==> config.mk <==
export PLATFORM = asap7
export DESIGN_NAME = rgmii_rx_decoder
export DESIGN_NICKNAME = d
export VERILOG_FILES = /design/src/rtl/rgmii_rx_decoder.sv
export SDC_FILE = /design/constraint.sdc
export NUM_CORES = 1
export LEC_CHECK = 0
export BUFFER_PORTS_ARGS = -buffer_cell BUFx4_ASAP7_75t_R
export CORE_MARGIN = 1
export CORE_UTILIZATION = 57
export CORNER = BC
export CTS_CLUSTER_SIZE = 16
export DETAILED_ROUTE_END_ITERATION = 16
export GPL_TIMING_DRIVEN = 0
export HOLD_SLACK_MARGIN = 10.0
export PLACE_DENSITY = 0.85
export SLEW_MARGIN = 20
export SYNTH_ARGS = -nofsm -noshare
export SYNTH_HDL_FRONTEND = slang
export SYNTH_SLANG_ARGS = --single-unit
==> constraint.sdc <==
# times in ps, capacitances in fF
create_clock -name clk -period 235 [get_ports clk]
set_input_delay 47 -clock clk [delete_from_list [all_inputs] [get_ports clk]]
set_output_delay 47 -clock clk [all_outputs]
set_load 1 [all_outputs]
==> src/rtl/rgmii_rx_decoder.sv <==
// rgmii_rx_decoder
//   Rebuilds bytes from RGMII DDR samples and decodes RX_DV/RX_ER. Strips the
//   preamble and SFD, then presents frame bytes to the MAC as an AXI-Stream
//   master with no back-pressure.
//
//   Ports
//     clk, reset_n        buffered PHY rx clock; synchronous active-low reset
//     q1 / q2             rising / falling edge samples, {rx_ctl, rxd[3:0]}
//     link_speed          2'b10/2'b11 = 1000, 2'b01 = 100, 2'b00 = 10
//     m_rx_axis_*         tdata / tvalid / tlast / tuser (frame error on tlast)
//
//   Build option
//     RGMII_RX_10_100_EN  when defined, adds nibble assembly for 10/100 links.
//                         When undefined, everything is decoded as gigabit and
//                         link_speed is ignored.
module rgmii_rx_decoder #(
  parameter int MAX_FRAME_BYTES = 1522
) (
  input  logic       clk,
  input  logic       reset_n,
  input  logic [4:0] q1,
  input  logic [4:0] q2,
  input  logic [1:0] link_speed,
  output logic [7:0] m_rx_axis_tdata,
  output logic       m_rx_axis_tvalid,
  output logic       m_rx_axis_tlast,
  output logic       m_rx_axis_tuser
);

  typedef enum logic [2:0] {IDLE, PREAMBLE, PAYLOAD, FLUSH, DROP} state_t;

  localparam logic [10:0] MAX_CNT = 11'(MAX_FRAME_BYTES);

  state_t      state_q, state_d;
  logic [4:0]  in1_q, in2_q;
  logic [7:0]  hold_q, hold_d;
  logic        full_q, full_d;
  logic [10:0] cnt_q, cnt_d;
  logic        err_q, err_d;
  logic [7:0]  tdata_q, tdata_d;
  logic        tvalid_q, tvalid_d;
  logic        tlast_q, tlast_d;
  logic        tuser_q, tuser_d;

  logic       dv, er, slow, byte_vld;
  logic [7:0] byte_w;

  // Only link_speed[1] matters (and only in the 10/100 build).
  logic unused_speed;
  assign unused_speed = ^link_speed;

  assign dv = in1_q[4];
  assign er = in1_q[4] ^ in2_q[4];

`ifdef RGMII_RX_10_100_EN
  logic       slow_q, slow_d;
  logic       phase_q, phase_d;
  logic [3:0] lo_q, lo_d;

  // In IDLE the live speed drives assembly so the very first nibble pairs
  // correctly; from the first byte on, the latched speed is used.
  assign slow = (state_q == IDLE) ? ~link_speed[1] : slow_q;

  always_comb begin
    phase_d = dv & slow & ~phase_q;
    lo_d    = (dv & ~phase_q) ? in1_q[3:0] : lo_q;
  end

  assign byte_vld = dv & (~slow | phase_q);
  assign byte_w   = slow ? {in1_q[3:0], lo_q} : {in2_q[3:0], in1_q[3:0]};
`else
  assign slow     = 1'b0;
  assign byte_vld = dv;
  assign byte_w   = {in2_q[3:0], in1_q[3:0]};
`endif

  always_comb begin
    state_d  = state_q;
    hold_d   = hold_q;
    full_d   = full_q;
    cnt_d    = cnt_q;
    err_d    = err_q;
    tdata_d  = 8'h00;
    tvalid_d = 1'b0;
    tlast_d  = 1'b0;
    tuser_d  = 1'b0;
`ifdef RGMII_RX_10_100_EN
    slow_d   = slow_q;
`endif
    unique case (state_q)
      IDLE: begin
        if (byte_vld) begin
          state_d = (byte_w == 8'h55) ? PREAMBLE : DROP;
`ifdef RGMII_RX_10_100_EN
          slow_d  = slow;
`endif
        end
      end
      PREAMBLE: begin
        if (!dv) begin
          state_d = IDLE;
        end else if (byte_vld) begin
          if (byte_w == 8'hD5) begin
            state_d = PAYLOAD;
            cnt_d   = '0;
            err_d   = 1'b0;
            full_d  = 1'b0;
          end else if (byte_w != 8'h55) begin
            state_d = DROP;
          end
        end
      end
      PAYLOAD: begin
        if (er) err_d = 1'b1;
        if (!dv) begin
          if (full_q && slow) begin
            // Hold the final byte one extra cycle so 10/100 beats stay at
            // least two cycles apart.
            state_d = FLUSH;
          end else begin
            state_d  = IDLE;
            full_d   = 1'b0;
            tvalid_d = full_q;
            tdata_d  = full_q ? hold_q : 8'h00;
            tlast_d  = full_q;
            tuser_d  = full_q & err_d;
          end
        end else if (byte_vld) begin
          if (cnt_q == MAX_CNT) begin
            // Oversize: close the frame on the held byte and discard the rest.
            state_d  = DROP;
            full_d   = 1'b0;
            tvalid_d = 1'b1;
            tdata_d  = hold_q;
            tlast_d  = 1'b1;
            tuser_d  = 1'b1;
          end else begin
            tvalid_d = full_q;
            tdata_d  = full_q ? hold_q : 8'h00;
            hold_d   = byte_w;
            full_d   = 1'b1;
            if (cnt_q != 11'h7FF) cnt_d = cnt_q + 11'd1;
          end
        end
      end
      FLUSH: begin
        state_d  = IDLE;
        full_d   = 1'b0;
        tvalid_d = 1'b1;
        tdata_d  = hold_q;
        tlast_d  = 1'b1;
        tuser_d  = err_q;
      end
      DROP: begin
        if (!dv) state_d = IDLE;
      end
      default: state_d = IDLE;
    endcase
  end

  always_ff @(posedge clk) begin
    if (!reset_n) begin
      state_q  <= IDLE;
      in1_q    <= '0;
      in2_q    <= '0;
      hold_q   <= '0;
      full_q   <= 1'b0;
      cnt_q    <= '0;
      err_q    <= 1'b0;
      tdata_q  <= '0;
      tvalid_q <= 1'b0;
      tlast_q  <= 1'b0;
      tuser_q  <= 1'b0;
    end else begin
      state_q  <= state_d;
      in1_q    <= q1;
      in2_q    <= q2;
      hold_q   <= hold_d;
      full_q   <= full_d;
      cnt_q    <= cnt_d;
      err_q    <= err_d;
      tdata_q  <= tdata_d;
      tvalid_q <= tvalid_d;
      tlast_q  <= tlast_d;
      tuser_q  <= tuser_d;
    end
  end

`ifdef RGMII_RX_10_100_EN
  always_ff @(posedge clk) begin
    if (!reset_n) begin
      slow_q  <= 1'b0;
      phase_q <= 1'b0;
      lo_q    <= '0;
    end else begin
      slow_q  <= slow_d;
      phase_q <= phase_d;
      lo_q    <= lo_d;
    end
  end
`endif

  assign m_rx_axis_tdata  = tdata_q;
  assign m_rx_axis_tvalid = tvalid_q;
  assign m_rx_axis_tlast  = tlast_q;
  assign m_rx_axis_tuser  = tuser_q;

endmodule

==> results of run 1 <==
## final cells by class
cell class	instances	area (um2)	share of cell area
multi-input combinational	122	12.19	0.3773
buffer	6	0.4666	0.01444
sequential	45	13.12	0.4061
clock inverter	1	0.07290	0.002256
tap	50	1.458	0.04513
timing repair buffer	22	2.245	0.06949
inverter	42	1.837	0.05686
clock buffer	7	0.9185	0.02843
## registers in the layout, summed over array words and instances (netlist names)
register / count
m_rx_axis_tuser: 1
m_rx_axis_tdata: 8
in2_q: 5
in1_q: 5
full_q: 1
state_q: 3
cnt_q: 11
m_rx_axis_tvalid: 1
m_rx_axis_tlast: 1
hold_q: 8
err_q: 1
## cell usage in the layout (no fill, tap or decap)
cell type / Yosys / layout
AND2x2: 19 / 19
AND3x1: 8 / 8
AND4x1: 3 / 3
AND5x1: 3 / 3
AO21x1: 5 / 5
AO221x1: 1 / 1
AO32x1: 2 / 2
AOI21x1: 3 / 3
BUFx2: 4 / 9
BUFx24: 0 / 1
BUFx3: 2 / 2
BUFx4: 0 / 22
BUFx4f: 0 / 1
DFFHQNx1: 45 / 45
INVx1: 42 / 42
INVx3: 0 / 1
NAND2x1: 11 / 11
NOR2x1: 8 / 8
NOR3x1: 3 / 3
OA211x2: 13 / 13
OA21x2: 18 / 18
OAI21x1: 1 / 1
OR2x2: 3 / 3
OR3x1: 10 / 10
OR4x1: 8 / 8
OR5x1: 1 / 1
XNOR2x2: 1 / 1
XOR2x2: 1 / 1
## cells in the mapped netlist (all sizes together)
cell type | instances | area share
AO221 | 1 | 0.0053
XNOR2 | 1 | 0.0058
AO21 | 5 | 0.016
DFFHQN | 45 | 0.48
OR2 | 3 | 0.0095
AND2 | 19 | 0.060
OR3 | 10 | 0.032
AO32 | 2 | 0.0084
OR5 | 1 | 0.0042
OA211 | 13 | 0.055
NOR2 | 8 | 0.025
AND3 | 8 | 0.025
BUF | 6 | 0.017
INV | 42 | 0.067
OAI21 | 1 | 0.0042
OR4 | 8 | 0.030
XOR2 | 1 | 0.0058
AND5 | 3 | 0.013
AND4 | 3 | 0.011
NOR3 | 3 | 0.017
AOI21 | 3 | 0.013
NAND2 | 11 | 0.035
OA21 | 18 | 0.067
## report_power, final
group          internal [mW]  total, mW  switching (mW)  leakage [nW]
clock                 0.0983      0.196          0.0973         0.810
sequential             0.294      0.297         0.00309          7.37
combinational         0.0291     0.0530          0.0240          12.4
total                  0.421      0.546           0.124          20.6
## metrics by stage
stage | cell area, um2 | util
detailed placement | 31.32 | 0.6713
global placement | 31.32 | 0.6713
finish | 32.31 | 0.6925
global route | 32.31 | 0.6925
CTS | 32.31 | 0.6925
floorplan | 27.61 | -
## worst max-delay path, cell delays in order (launching register included)
cell and delay [ps]:
DFFHQNx1 50, OR4x1 34, OR4x1 35, OAI21x1 31, OA21x2 34, OA21x2 19
OA21x2 15
## routing by layer
layer | up-vias | track usage
M1 | 771 | -
M2 | 960 | 0.1462
M3 | 81 | 0.1340
M4 | 15 | 0.03043
M5 | 0 | 0.02637
M6 | 0 | 0
M7 | - | 0
## what timing repair did
| action | 4_1_cts | 5_1_grt |
|---|---|---|
| endpoints found under the setup margin | 0 | 5 |
| endpoints found under the hold margin | 0 | 0 |
| resized for setup | 0 | 0 |
| setup buffers | 0 | 0 |
## worst paths after layout
check | start | endpoint | slack, ps | cells after the start
worst min register to register | hold_q[0] | m_rx_axis_tdata[0] | 38 | 1
worst max-delay path | cnt_q[6] | cnt_q[7] | 7 | 6
worst max register to register | cnt_q[6] | cnt_q[7] | 7 | 6
worst min-delay path | q2[3] | in2_q[3] | 20 | 2
## cells by family (layout without fill, tap and decap cells)
group | count (synthesis) | count (layout)
flip-flops | 45 | 45
AO/OA/AOI/OAI | 43 | 43
XOR/XNOR | 2 | 2
buffers and inverters | 48 | 78
AND/OR/NAND/NOR | 77 | 77
==> metrics, run 1 <==
DRC viols=0; Slew @ Worst Pin=58.87 ps; routability cong.=0.4832; Peak Freq=4378 MHz; CP Capture Type=flip-flop; Max Cap Violations=0; compound-cell area share of the yosys netlist=0.1679; register area share after synthesis=0.4752; total track usage=0.06885; M2 wire length=158 um; I/O Pins=25; Final nets=258; XOR/XNOR Fraction of Synth Area=0.01162; CP required=268 ps; total negative slack=0 ps; vias in the first global route=1648; die width=8.960 um; vias per inst=6.193; Num CTS Buffers=5; power per cell area=16890 mW/mm2; Yosys reg bits=45; clk_skew=4.335 ps; # clock sinks=45; std cell rows=25; Syn Inst Count=215; Yosys cell types=24; hold crit path type=in2reg; area grow syn2layout=17.00%; RSZ-0062 raised after global routing=no; Inst Count DP=287; Slew HR=0.8160; Routed Antenna Nets=0; grt ovf=0; final hold viol count=0; status=complete, no violations; Root Buffer=BUFx2; DRT iter0 DRCs=35; critical path class=reg2reg; Setup WS post-layout=6.584 ps; initial core utilization=0.5919; wire length on M4=37 um; total power=545.7 uW; CORE AREA=46.66 um2; total die area=80.28 um2; adder-cell area share of the yosys netlist=0; period utilisation layout=0.9720; crit-path max FO=9; fin cells=295; number of I/O port buffers=22; first-pass GRT wire length=696 um; DR top layer=M5; largest family of logic cells by synthesized area=simple AND/OR/NAND/NOR gates; simple-gate share of the synthesized area=0.2619; vias=1827; synthesized net count=229; TritonRoute pass-1 iters=2; largest net degree at the start of global routing=15; Detail Route M3 WL=198 um; H-tree Lvls=2; Critical Path Source Type=flip-flop; Final HPWL DP=311.7 um; syn avg cell area=0.1284 um2; final hold slack=19.57 ps; share of layout cells above drive strength 1=0.3714; DRT Wirelength=411 um; Worst-path clk slew=31 ps; clk buf depth=2; leakage power=20.58 nW; Die Ht=8.960 um; FILL cells=248; # diodes=0; Mapped Area=27.62 um2; CTS tree=done; Slew Viols, Final=0; Period minus WS final=228.4 ps; Hold-fix buffers, CTS=0; worst vdd ir=4.016 mV; Setup-failing EPs final=0; yosys warns=1; wire length per cell=1.393 um; pre-CTS setup slack=5.953 ps; worst skew pair latency=41 ps; worst path arrival time=262 ps
(Power assumes the default switching activity.)
==> run 2, diff against run 1 <==
--- a/config.mk
+++ b/config.mk
@@ -14,6 +14,7 @@
 export GPL_TIMING_DRIVEN = 0
 export HOLD_SLACK_MARGIN = 10.0
 export PLACE_DENSITY = 0.85
+export SETUP_SLACK_MARGIN = 50.0
 export SLEW_MARGIN = 20
 export SYNTH_ARGS = -nofsm -noshare
 export SYNTH_HDL_FRONTEND = slang
==> metrics, run 2 (synthesized netlist as in run 1, its figures left out) <==
Routed Antenna Nets=0 (unchanged); DRT Wirelength=499 um (was 411 um); Setup WS post-layout=27.68 ps (was 6.584 ps); status=complete, no violations (unchanged); number of I/O port buffers=22 (unchanged); RSZ-0062 raised after global routing=yes (was no); max FFs per register=11 (unchanged); share of layout cells above drive strength 1=0.4757 (was 0.3714); crit-path max cell delay=48 ps (was 50 ps); # diodes=0 (unchanged); I/O Pins=25 (unchanged); Peak Freq=4823 MHz (was 4378 MHz); most common cell after layout, fill and taps aside=DFFHQNx1 (unchanged); Num CTS Buffers=5 (unchanged); critical path's most frequent cell=OR4x1 (was OA21x2); Slew Viols, Final=0 (unchanged); final hold slack=18.84 ps (was 19.57 ps); Slew @ Worst Pin=37.71 ps (was 58.87 ps); clk_skew=4.178 ps (was 4.335 ps); vias per inst=6.224 (was 6.193); fin cells=317 (was 295); leakage power=25.90 nW (was 20.58 nW); Worst-path clk slew=31 ps (about the same); CP required=269 ps (was 268 ps); r2r endpoint=m_rx_axis_tdata[7] (was cnt_q[7]); CP Capture Type=flip-flop (unchanged); Min-Delay Endpoint=in2_q[0] (was in2_q[3]); total die area=80.28 um2 (unchanged); area grow syn2layout=27.56% (was 17.00%); # clock sinks=45 (unchanged); Hold Crit Start=q2[0] (was q2[3]); Inst Count DP=287 (unchanged); crit-path max FO=4 (was 9); Worst Reg-to-Reg Cells=7 (was 6); H-tree Lvls=2 (unchanged); total negative slack=0 ps (unchanged); Setup-failing EPs final=0 (unchanged); reg-to-reg slack, setup=28 ps (was 7 ps); std cell rows=25 (unchanged); routability cong.=0.4778 (was 0.4832); clk buf depth=2 (unchanged); first-pass GRT wire length=784 um (was 696 um); slowest stage cell, crit path=DFFHQNx1 (unchanged); FILL cells=224 (was 248); initial core utilization=0.5919 (unchanged); Worst path top cell family by delay=simple AND/OR/NAND/NOR gates (was compound AO/OA/AOI/OAI gates); Max Cap Violations=0 (unchanged); Root Buffer=BUFx2 (unchanged); critical path class=reg2reg (unchanged); grt ovf=0 (unchanged); Die Ht=8.960 um (unchanged); DRC viols=0 (unchanged); CP Cell Sequence=OR4x1 -> OR4x1 -> OR3x1 -> AND2x2 -> AO21x2 -> BUFx6f -> NOR2x1 (was OR4x1 -> OR4x1 -> OAI21x1 -> OA21x2 -> OA21x2 -> OA21x2); wire length per cell=1.574 um (was 1.393 um); power per cell area=15870 mW/mm2 (was 16890 mW/mm2); worst skew pair latency=42 ps (was 41 ps); total track usage=0.07800 (was 0.06885); hold crit path type=in2reg (unchanged); DRT iter0 DRCs=50 (was 35); vias=1973 (was 1827); die width=8.960 um (unchanged); vias in the first global route=1851 (was 1648); final hold viol count=0 (unchanged); TritonRoute pass-1 iters=3 (was 2); Final nets=280 (was 258); CTS tree=done (unchanged); Biggest register=cnt_q (unchanged); pre-CTS setup slack=9.407 ps (was 5.953 ps); Hold-fix buffers, CTS=0 (unchanged); reg2reg start=cnt_q[6] (unchanged); worst vdd ir=5.240 mV (was 4.016 mV); Period minus WS final=207.3 ps (was 228.4 ps); CORE AREA=46.66 um2 (unchanged); Critical Path Source Type=flip-flop (unchanged); Final Util=0.7550 (was 0.6925); period utilisation layout=0.8822 (was 0.9720); Slew HR=0.8822 (was 0.8160); most frequent cells in the layout=40 x DFFHQNx1, 39 x INVx1, 22 x BUFx4 (was 45 x DFFHQNx1, 42 x INVx1, 22 x BUFx4); worst path arrival time=241 ps (was 262 ps); Final HPWL DP=319.7 um (was 311.7 um); largest net degree at the start of global routing=15 (unchanged); Hold Path Cell Cnt=2 (unchanged); worst path buffer plus inverter count=1 (was 0)
==> run 2: cell count changes in the layout (fill, tap and decap cells not counted), sizes merged <==
cell / before / now
BUF: 35 / 57
==> run 2: through the flow <==
step / total power, mW / instance area, um2
floorplan: 0.3505 / 27.69
global placement: 0.3607 / 31.39
detailed placement: 0.3614 / 31.39
CTS: 0.5484 / 34.16
global route: 0.5688 / 35.23
finish: 0.5591 / 35.23
==> run 2: layer usage <==
metal  up-vias  routed length, um  global-route usage
M7           -                  0                   0
M6           0                  0                   0
M5           0                 14             0.02363
M4          16                 47             0.02991
M3         111                261              0.1626
M2        1031                176              0.1623
M1         815                  -                   -
==> run 2: worst max path at each step <==
stage	from	to	slack [ps]	cells after the start
global placement	cnt_q[6]	cnt_q[2]	9	6
finish	cnt_q[6]	m_rx_axis_tdata[7]	28	7
CTS	cnt_q[6]	m_rx_axis_tdata[3]	25	7
detailed placement	cnt_q[6]	cnt_q[9]	9	6
floorplan	cnt_q[6]	cnt_q[7]	23	6
global route	cnt_q[6]	m_rx_axis_tdata[0]	22	7
==> run 2: final cells by class <==
| type | instances | area, um2 | share of cell area |
|---|---|---|---|
| well taps | 50 | 1.458 | 0.04139 |
| plain buffers | 6 | 0.7144 | 0.02028 |
| inverters | 42 | 1.881 | 0.05339 |
| clock inverters | 1 | 0.07290 | 0.002070 |
| repair buffers | 44 | 4.520 | 0.1283 |
| clock buffers | 7 | 0.9185 | 0.02608 |
| flip-flops and latches | 45 | 13.19 | 0.3746 |
| multi-input cells | 122 | 12.47 | 0.3539 |
==> run 2: repair_timing <==
action / 4_1_cts / 5_1_grt
setup buffers: 12 / 8
gates cloned: 2 / 0
pin swaps: 15 / 6
resized for setup: 18 / 10
endpoints found under the setup margin: 31 / 33
==> run 2: worst reg2reg max path: stages, from the launching register on <==
cell	delay, ps
DFFHQNx1	48
OR4x1	34
OR4x1	32
OR3x1	23
AND2x2	16
AO21x2	22
BUFx6f	18
NOR2x1	8
==> run 2: report_power, final <==
part	internal [mW]	switching (mW)	total, mW
Clock	0.0983	0.0987	0.197
Sequential	0.294	0.00343	0.298
Combinational	0.0371	0.0275	0.0646
Total	0.429	0.130	0.559
==> run 3, diff against run 2 <==
--- a/config.mk
+++ b/config.mk
@@ -14,6 +14,7 @@
 export GPL_TIMING_DRIVEN = 0
 export HOLD_SLACK_MARGIN = 10.0
 export PLACE_DENSITY = 0.85
+export RECOVER_POWER = 50
 export SETUP_SLACK_MARGIN = 50.0
 export SLEW_MARGIN = 20
 export SYNTH_ARGS = -nofsm -noshare
==> metrics, run 3 (synthesized netlist as in run 1, its figures left out) <==
status=complete, no violations (unchanged); crit-path max FO=4 (unchanged); Slew Viols, Final=0 (unchanged); wire length per cell=1.571 um (was 1.574 um); largest net degree at the start of global routing=15 (unchanged); reg2reg start=cnt_q[6] (unchanged); vias=1999 (was 1973); clk buf depth=2 (unchanged); Biggest register=cnt_q (unchanged); Slew @ Worst Pin=43.16 ps (was 37.71 ps); Num CTS Buffers=5 (unchanged); initial core utilization=0.5919 (unchanged); RSZ-0062 raised after global routing=yes (unchanged); Setup WS post-layout=28.22 ps (was 27.68 ps); crit-path max cell delay=48 ps (about the same); CTS tree=done (unchanged); I/O Pins=25 (unchanged); FILL cells=229 (was 224); vias in the first global route=1851 (unchanged); critical path's most frequent cell=OR4x1 (unchanged); CP Depth=7 (unchanged); total die area=80.28 um2 (unchanged); TritonRoute pass-1 iters=3 (unchanged); slowest stage cell, crit path=DFFHQNx1 (unchanged); Post-DP Area=31.39 um2 (unchanged); DRT iter0 DRCs=53 (was 50); pre-CTS setup slack=9.407 ps (unchanged); total power=559.2 uW (was 559.1 uW); first-pass GRT wire length=784 um (unchanged); Final Util=0.7497 (was 0.7550); DRT Wirelength=498 um (was 499 um); std cell rows=25 (unchanged); Critical Path Source=cnt_q[6] (unchanged); max FFs per register=11 (unchanged); Critical Path Source Type=flip-flop (unchanged); Worst Reg-to-Reg Cells=7 (unchanged); leakage power=25.24 nW (was 25.90 nW); Routed Antenna Nets=0 (unchanged); multi-input logic area=12.45 um2 (was 12.47 um2); Worst-path clk slew=31 ps (about the same); Final HPWL DP=319.7 um (unchanged); CP endpoint=m_rx_axis_tdata[7] (unchanged); fin area=34.98 um2 (was 35.23 um2); most common cell after layout, fill and taps aside=DFFHQNx1 (unchanged); fin cells=317 (unchanged); die width=8.960 um (unchanged); worst vdd ir=5.247 mV (was 5.240 mV); power per cell area=15990 mW/mm2 (was 15870 mW/mm2); reg-to-reg slack, setup=28 ps (about the same); worst path arrival time=241 ps (about the same); final hold viol count=0 (unchanged); r2r endpoint=m_rx_axis_tdata[7] (unchanged); total negative slack=0 ps (unchanged); period utilisation layout=0.8799 (was 0.8822); H-tree Lvls=2 (unchanged); CP Cell Sequence=OR4x1 -> OR4x1 -> OR3x1 -> AND2x2 -> AO21x2 -> BUFx6f -> NOR2x1 (unchanged); CP Capture Type=flip-flop (unchanged); worst path buffer plus inverter count=1 (unchanged); Worst path top cell family by delay=simple AND/OR/NAND/NOR gates (unchanged); critical path class=reg2reg (unchanged); total track usage=0.07800 (unchanged); storage element area=13.19 um2 (unchanged); most frequent cells in the layout=40 x DFFHQNx1, 39 x INVx1, 22 x BUFx4 (unchanged); Inst Count DP=287 (unchanged); Setup-failing EPs final=0 (unchanged); hold crit path type=in2reg (unchanged); Slew HR=0.8651 (was 0.8822); # diodes=0 (unchanged); # clock sinks=45 (unchanged); share of layout cells above drive strength 1=0.4719 (was 0.4757); area grow syn2layout=26.66% (was 27.56%); Root Buffer=BUFx2 (unchanged); Hold Path Cell Cnt=2 (unchanged); grt ovf=0 (unchanged); number of I/O port buffers=22 (unchanged); routability cong.=0.4778 (unchanged); worst skew pair latency=42 ps (about the same); vias per inst=6.306 (was 6.224); CP required=269 ps (about the same); Period minus WS final=206.8 ps (was 207.3 ps); CORE AREA=46.66 um2 (unchanged); Peak Freq=4836 MHz (was 4823 MHz); clk_skew=4.500 ps (was 4.178 ps); DRC viols=0 (unchanged); Max Cap Violations=0 (unchanged); Final nets=280 (unchanged); final hold slack=18.70 ps (was 18.84 ps); Die Ht=8.960 um (unchanged)
run 3: cell types whose count changed in the layout (fill, tap and decap cells not counted):
cell and delta:
BUFx2 +4, BUFx3 -1, BUFx6f -3, OR4x1 +1, OR4x2 -1
run 3: metal layers:
layer	vias up	global-route usage	routed length, um
M1	815	-	-
M2	1043	0.1623	173
M3	120	0.1626	256
M4	21	0.02991	52
M5	0	0.02363	15
M6	0	0	0
M7	-	0	0
run 3: area by class of cell:
cell class / count / share of cell area
sequential: 45 / 0.3772
clock inverter: 1 / 0.002084
tap: 50 / 0.04168
timing repair buffer: 44 / 0.1226
multi-input combinational: 122 / 0.3560
inverter: 42 / 0.05377
clock buffer: 7 / 0.02626
buffer: 6 / 0.02043
run 3: what timing repair did:
| action | in CTS | in global routing |
|---|---|---|
| gates cloned | 2 | 0 |
| pin swaps | 15 | 6 |
| setup buffers | 12 | 8 |
| gates resized for setup | 18 | 10 |
| hold buffers | 0 | 0 |
| setup endpoints to repair | 31 | 33 |
| endpoints found under the hold margin | 0 | 0 |
run 3: power by group:
group          internal [mW]  total [mW]  switching [mW]
clock network         0.0983       0.197          0.0985
logic                 0.0371      0.0649          0.0278
registers              0.294       0.298         0.00342
run 3: how the worst min path moves through the flow:
stage,startpoint,to,slack (ps)
final,q2[0],in2_q[0],19
after global routing,q2[0],in2_q[0],17
after CTS,q2[0],in2_q[0],19
after detailed placement,hold_q[2],m_rx_axis_tdata[2],37
after global placement,hold_q[0],m_rx_axis_tdata[0],36
after floorplan,hold_q[0],m_rx_axis_tdata[0],36
